[config.mk]
export PLATFORM = asap7
export DESIGN_NAME = seq_mult_ctrl
export DESIGN_NICKNAME = d
export VERILOG_FILES = /design/src/rtl/seq_mult_ctrl.sv
export SDC_FILE = /design/constraint.sdc
export NUM_CORES = 1
export LEC_CHECK = 0
export ABC_AREA = 1
export ABC_CLOCK_PERIOD_IN_PS = 390
export BUFFER_PORTS_ARGS = -buffer_cell BUFx2_ASAP7_75t_R
export CORE_MARGIN = 1
export CORE_UTILIZATION = 30
export CORNER = TC
export CTS_BUF_LIST = BUFx4_ASAP7_75t_R BUFx8_ASAP7_75t_R BUFx16f_ASAP7_75t_R
export DETAILED_ROUTE_END_ITERATION = 8
export PLACE_DENSITY = 0.54
export SYNTH_ARGS = -nofsm -noshare
export SYNTH_HDL_FRONTEND = slang
export SYNTH_SLANG_ARGS = --single-unit
[constraint.sdc]
# times in ps, capacitances in fF
create_clock -name clk -period 390 [get_ports clk]
set_clock_uncertainty 20 [all_clocks]
set_input_delay 78 -clock clk [delete_from_list [all_inputs] [get_ports clk]]
set_output_delay 78 -clock clk [all_outputs]
set_load 2 [all_outputs]
[src/rtl/seq_mult_ctrl.sv]
// Sequential shift-add multiplier: one 32-bit adder reused over 32 iterations to form a 64-bit product.
// Optional two's-complement operands when SEQ_MULT_SIGNED_EN is defined (adds the FIX state).

module adder_32bit (
  input  logic [31:0] a,
  input  logic [31:0] b,
  input  logic        cin,
  output logic [31:0] s,
  output logic        cout
);
  assign {cout, s} = {1'b0, a} + {1'b0, b} + {32'd0, cin};
endmodule

// state | meaning
// IDLE  | waiting for start; operands captured on the accepting edge
// CALC  | one add/skip + shift iteration per clock, 32 iterations
// FIX   | (SEQ_MULT_SIGNED_EN only) negate the magnitude product if signs differ
// DONE  | product valid, done pulses for this single cycle
module seq_mult_ctrl #(
  parameter int WIDTH = 32,
  parameter int CNT_W = 6
) (
  input  logic               clk,
  input  logic               rst_n,
  input  logic               start,
  input  logic [WIDTH-1:0]   multiplicand,
  input  logic [WIDTH-1:0]   multiplier,
  output logic               busy,
  output logic               done,
  output logic [2*WIDTH-1:0] product
);

  if (WIDTH != 32) begin : g_bad_width
    $error("seq_mult_ctrl: WIDTH must be 32 to match adder_32bit");
  end
  if ((1 << CNT_W) <= WIDTH) begin : g_bad_cnt
    $error("seq_mult_ctrl: CNT_W too narrow for WIDTH iterations");
  end

  typedef enum logic [1:0] {
    S_IDLE = 2'd0,
    S_CALC = 2'd1,
    S_DONE = 2'd2
`ifdef SEQ_MULT_SIGNED_EN
    , S_FIX = 2'd3
`endif
  } state_t;

  state_t             state, state_nx;
  logic [WIDTH-1:0]   acc_hi;
  logic [WIDTH-1:0]   mq;
  logic [WIDTH-1:0]   mcand;
  logic [CNT_W-1:0]   cnt;
  logic [WIDTH-1:0]   add_s;
  logic               add_c;
  logic [2*WIDTH-1:0] shifted;
  logic [WIDTH-1:0]   ld_mcand;
  logic [WIDTH-1:0]   ld_mq;
  logic               last_iter;

  adder_32bit u_add (
    .a    (acc_hi),
    .b    (mcand),
    .cin  (1'b0),
    .s    (add_s),
    .cout (add_c)
  );

  // The 65-bit {carry, sum, mq} shifted right by one; mq[0] itself drops out.
  assign shifted   = mq[0] ? {add_c, add_s, mq[WIDTH-1:1]}
                           : {1'b0, acc_hi, mq[WIDTH-1:1]};
  assign last_iter = (cnt == CNT_W'(WIDTH - 1));

`ifdef SEQ_MULT_SIGNED_EN
  logic sign;
  // Negating 0x80000000 yields 0x80000000, which is the correct unsigned magnitude.
  assign ld_mcand = multiplicand[WIDTH-1] ? -multiplicand : multiplicand;
  assign ld_mq    = multiplier[WIDTH-1]   ? -multiplier   : multiplier;
`else
  assign ld_mcand = multiplicand;
  assign ld_mq    = multiplier;
`endif

  always_ff @(posedge clk or negedge rst_n) begin
    if (!rst_n) begin
      state <= S_IDLE;
    end else begin
      state <= state_nx;
    end
  end

  always_comb begin
    state_nx = state;
    case (state)
      S_IDLE: if (start) state_nx = S_CALC;
      S_CALC: begin
        if (last_iter) begin
`ifdef SEQ_MULT_SIGNED_EN
          state_nx = S_FIX;
`else
          state_nx = S_DONE;
`endif
        end
      end
`ifdef SEQ_MULT_SIGNED_EN
      S_FIX:  state_nx = S_DONE;
`endif
      S_DONE: state_nx = S_IDLE;
      default: state_nx = S_IDLE;
    endcase
  end

  always_ff @(posedge clk or negedge rst_n) begin
    if (!rst_n) begin
      acc_hi  <= '0;
      mq      <= '0;
      mcand   <= '0;
      cnt     <= '0;
      product <= '0;
`ifdef SEQ_MULT_SIGNED_EN
      sign    <= 1'b0;
`endif
    end else begin
      case (state)
        S_IDLE: begin
          if (start) begin
            acc_hi <= '0;
            mq     <= ld_mq;
            mcand  <= ld_mcand;
            cnt    <= '0;
`ifdef SEQ_MULT_SIGNED_EN
            sign   <= multiplicand[WIDTH-1] ^ multiplier[WIDTH-1];
`endif
          end
        end
        S_CALC: begin
          {acc_hi, mq} <= shifted;
          cnt          <= cnt + 1'b1;
`ifndef SEQ_MULT_SIGNED_EN
          if (last_iter) product <= shifted;
`endif
        end
`ifdef SEQ_MULT_SIGNED_EN
        S_FIX: begin
          product <= sign ? -{acc_hi, mq} : {acc_hi, mq};
        end
`endif
        default: ;
      endcase
    end
  end

  assign busy = (state != S_IDLE);
  assign done = (state == S_DONE);

endmodule
### Word-level counts from Yosys, hierarchy flattened

Cells that the tools add are included.

* output and inout port bits: 66
* input bits: 67
* word-level logic and storage cells: 30
* register bits: 168

* add/subtract/negate cells: 2
* equal/unequal tests: 5
* reductions and logical operators: 7
* multiplexer cells: 10

Operators by type and width (number)
* $pmux 32 s2: 2
* $mux 32: 2
* $mux 64: 1
* $add 32x32->33: 1
* $pmux 6 s2: 1
* $reduce_and 2->1: 4
* $add 6x1->6 const B: 1
* $eq 6x5->1 const B: 1
* $mux 6: 1
* $mux 2: 2
* $ne 2x2->1 const B: 2
* $pmux 2 s2: 1
* $reduce_bool 2->1: 2
* $eq 2x1->1 const B: 1
* $eq 2x2->1 const B: 1
* $logic_not 2->1: 1

### Depth between registers and ports, before layout

* depth after elaboration: 3
* depth in mapped cells: 13
* depth with buffers taken out: 12

### Modules after synthesis

A second synthesis with hierarchy kept.

* cell total of the unflattened synthesis: 1350
* area, all modules: 177.351 um2

By module, submodules not included
* seq_mult_ctrl: seq. area each 63.685 um2, instances 1, area an instance 131.380 um2, cells each 912
* adder_32bit: seq. area each 0.000 um2, instances 1, area an instance 45.971 um2, cells each 438

### Worst setup path before layout

OpenSTA, ideal clock, no wires.

* path type: register to register
* start: reg mcand[1]
* end: reg acc_hi[23]
* stages on the path, launching flop included: 12
* clock period less this slack: 357.9 ps
* data arrival time: 309.6 ps
* buffers on the path: 0
* required time: 341.7 ps
* slack: 32.1 ps
* setup time: 28.3 ps
* path through: DFFASRHQNx1 -> INVx1 -> FAx1 -> INVx1 -> NAND2x1 -> OAI21x1 -> NAND2x1 -> AOI21x1 -> OAI21x1 -> XOR2x1 -> AOI21x1 -> OAI21x1

* word-level cells in the longest chain between the ends: 3

RTL lines
* start, declared: line 52 `logic [WIDTH-1:0] mcand;`
* start signal, assigned: line 129 `mcand <= ld_mcand;`
* $add 32x32->33: line 11 `assign {cout, s} = {1'b0, a} + {1'b0, b} + {32'd0, cin};`
* $mux 64: line 70 `assign shifted = mq[0] ? {add_c, add_s, mq[WIDTH-1:1]}`
* $pmux 32 s2: line 124 `case (state)`
* end signal, assigned: line 137 `{acc_hi, mq} <= shifted;`
* end, declared: line 50 `logic [WIDTH-1:0] acc_hi;`

Every way passes these cells.
A chain may end at the register's enable or synchronous reset.

### Worst setup path in the final report

* start: reg acc_hi[0]
* end: reg product[55]

* word-level cells in the longest chain between the ends: 2

RTL lines
* $add 32x32->33: line 11
* $mux 64: line 70
* end signal, assigned: line 140 `if (last_iter) product <= shifted;`
* end, declared: line 30 `output logic [2*WIDTH-1:0] product`

Every way passes these cells.

==> flow_summary.toml <==
[status]
status = "finished, final reports clean"

[setup_path]
start_kind = "flip-flop"
worstSetupPathType = "flip-flop to flip-flop"
worstPathArrival_ps = 410
reg2reg_setup_slack_ps = 17
crit_path_start = "acc_hi[0]$_DFFE_PN0P_"
rr_endpoint = "product[55]$_DFFE_PN0P_"
cp_max_fo = 3
rr_startpoint = "acc_hi[0]$_DFFE_PN0P_"
endpoint_kind = "flip-flop"
critPathCapture = "product[55]$_DFFE_PN0P_"
reg2reg_depth = 11
crit_required_ps = 427

[cells_and_area]
syn_to_final_growth_pct = 19.5
nNetsFinal = 1659
multi_input_area_um2 = 85.7
fillers = 2674
register_area_um2 = 63.7
drive_gt1_share_pct = 25.9
fin_util_pct = 36.2
antenna_cells = 0
fin_cells = 1776

[drt]
drt_iter0_drc = 140
dr.pass1.iters = 3
ant_nets = 0
routedWlPerCell_um = 2.16
routed_wl_mm = 3.83
drc = 0
viasPerCell = 6.56
vias = 11648

[power_and_ir_drop]
internal_power_uw = 2250
seq_power_share_pct = 23.8
p_leak_uw = 0.137
netSwitchingFraction_pct = 46.0
power_switching_uw = 1920
combPwrFrac_pct = 62.5
peakVddDrop_mv = 4.23
clkPwrFrac_pct = 13.7
power_density_nw_per_um2 = 21300

[sta]
finalHoldViolCount = 0
fin_hold_ws_ps = 11.5
worstMarginPinSlew_ps = 191
finalSetupViolCount = 0
max_freq_mhz = 2680
slew_violations = 0
slew_headroom_pct = 40.4
fin_tns_setup_ps = 0
finalCritPeriodShare_pct = 95.7
rsz0062_at_grt = "false"
timing.final.crit_period_ps = 373

[global_route]
gr-total-overflow = 0
grt_pass1_wl_mm = 5.93
grt_pass1_vias = 10762
grt_max_degree = 81
grt.total_usage_pct = 7.45

[synthesis]
synthArstFlopShare_pct = 100
ys_types = 36
syn_area_um2 = 163
ys_seq_area_share_pct = 39.0
ys_ff_latch = 168
synth_flop_cell = "DFFASRHQNx1"
netlist_instances = 1252
synth_area_per_cell_um2 = 0.131
ys_warn_count = 1

[clock_network]
cts_buffers = 17
cts-root-buf = "BUFx8"
post_cts_resized = 0
h-tree-depth = 4
clock_latency_ps = 85
cts_tree = "done"
cts.path.max_buffers = 2
clkSinkCount = 168
clkTransAtPathRegs_ps = 14

[floorplanning]
fp.dieH_um = 25.3
dieArea_um2 = 642
die_w_um = 25.3
rows = 86
core_um2 = 540
io_pins = 133
initial_core_util_pct = 30.2

[placed_design]
port_buffers = 132
post-place-cells = 1710
place_hpwl_mm = 2.89
place_congestion = 0.555

[min_path]
hold_path_class = "input port to flip-flop"

[job]
drv_cap = 0
-- cell usage in the layout (no fill, tap or decap), types with 4 or more instances in the layout --
cell / instances
AND2x2: 11
AND3x1: 37
AO21x1: 157
AO32x1: 6
AOI21x1: 84
BUFx16f: 16
BUFx2: 165
BUFx3: 44
BUFx6f: 8
DFFASRHQNx1: 168
INVx1: 175
INVx2: 9
INVx5: 4
NAND2x1: 112
NAND2x2: 7
NAND3x1: 7
NOR2x1: 160
NOR2x2: 7
OA21x2: 58
OAI21x1: 90
OAI22x1: 13
OR2x2: 15
TIEHIx1: 168
XNOR2x2: 28
XOR2x2: 24
-- sequential cells by signal, indices dropped and copies added (netlist names) --
signal and cells:
product 64, mcand 32, acc_hi 32, state 2
cnt 6, mq 32
-- power by group through the flow --
stage               clock network, µW  logic, µW  registers [µW]
floorplan                           0       2240             983
detailed placement                  0       2610            1000
global placement                    0       2600             999
global route                      600       2750            1010
finish                            571       2610             991
CTS                               583       2620             993
-- timing repair --
action                                 CTS  global route
setup buffers                            0             0
hold buffers                            33             1
endpoints found under the hold margin   56             1
-- critical path, cell delays in order (launching register included) --
cell	delay, ps
DFFASRHQNx1	66
NOR2x1	25
FAx1	32
INVx1	26
NAND2x1	25
OAI21x1	17
NAND2x1	29
AOI21x1	18
OAI21x1	28
XOR2x1	29
AOI21x1	16
AOI21x1	16
-- Yosys cell counts, drive strengths merged (12+ instances only) --
| cell | count | area [µm²] |
|---|---|---|
| DFFASRHQN | 168 | 63.7 |
| BUF | 67 | 5.83 |
| AOI21 | 84 | 9.80 |
| OR2 | 15 | 1.31 |
| INV | 184 | 8.15 |
| AND3 | 37 | 3.24 |
| OAI21 | 90 | 10.5 |
| NOR2 | 167 | 15.0 |
| NAND2 | 119 | 10.8 |
| OAI22 | 13 | 1.90 |
| AND2 | 12 | 1.11 |
| OA21 | 58 | 5.92 |
| XOR2 | 27 | 4.37 |
| AO21 | 158 | 13.8 |
| XNOR2 | 31 | 5.02 |
-- worst min path at each step --
| stage | from | endpoint | slack, ps | cells after the start |
|---|---|---|---|---|
| 2_1_floorplan | product[46]$_DFFE_PN0P_ | product[46]$_DFFE_PN0P_ | 36 | 1 |
| 3_3_place_gp | product[46]$_DFFE_PN0P_ | product[46]$_DFFE_PN0P_ | 38 | 1 |
| 3_5_place_dp | product[39]$_DFFE_PN0P_ | product[39]$_DFFE_PN0P_ | 38 | 1 |
| 4_1_cts | multiplicand[2] | mcand[2]$_DFFE_PN0P_ | 0.7 | 2 |
| 5_1_grt | multiplier[24] | mq[24]$_DFFE_PN0P_ | 3 | 3 |
| 6_report | multiplicand[9] | mcand[9]$_DFFE_PN0P_ | 11 | 3 |
-- stage by stage --
stage / area, µm² / total power [µW] / worst slack, ps
after CTS: 195 / 4200 / 20.5
final: 195 / 4170 / 16.9
after global routing: 195 / 4360 / 4.28
after global placement: 185 / 3600 / 20.2
after floorplan: 171 / 3220 / 32.1
after detailed placement: 185 / 3610 / 19.7
-- kinds of logic after synthesis --
family / Yosys count / share of synthesized area, %
AOI/OAI and AO/OA: 413 / 26.4
xor gates and xnor gates: 58 / 5.75
adders and majority gates: 2 / 0.205
buffers and inverters: 251 / 8.56
DFF: 168 / 39.0
other: 1 / 0.0268
and+or+nand+nor: 359 / 20.1
-- final cells by class --
| cell class | instances | share of cell area, % |
|---|---|---|
| multi-input combinational | 832 | 43.9 |
| timing repair buffer | 220 | 8.99 |
| inverter | 184 | 4.19 |
| clock buffer | 19 | 2.90 |
| tap | 172 | 2.57 |
| sequential | 168 | 32.6 |
| clock inverter | 13 | 1.11 |
| tie | 168 | 3.76 |
-- metal layers --
layer / vias to the layer above / global-route usage, % / wire (µm) / share of wire, %
M1: 4502 / - / - / -
M2: 6594 / 17.3 / 1590 / 42
M3: 464 / 14.9 / 1890 / 49
M4: 88 / 2.19 / 248 / 6.5
M5: 0 / 1.95 / 100 / 2.6
M6: 0 / 0 / 0 / 0
M7: - / 0 / 0 / 0
No activity file was read; power rests on OpenSTA's default activity.
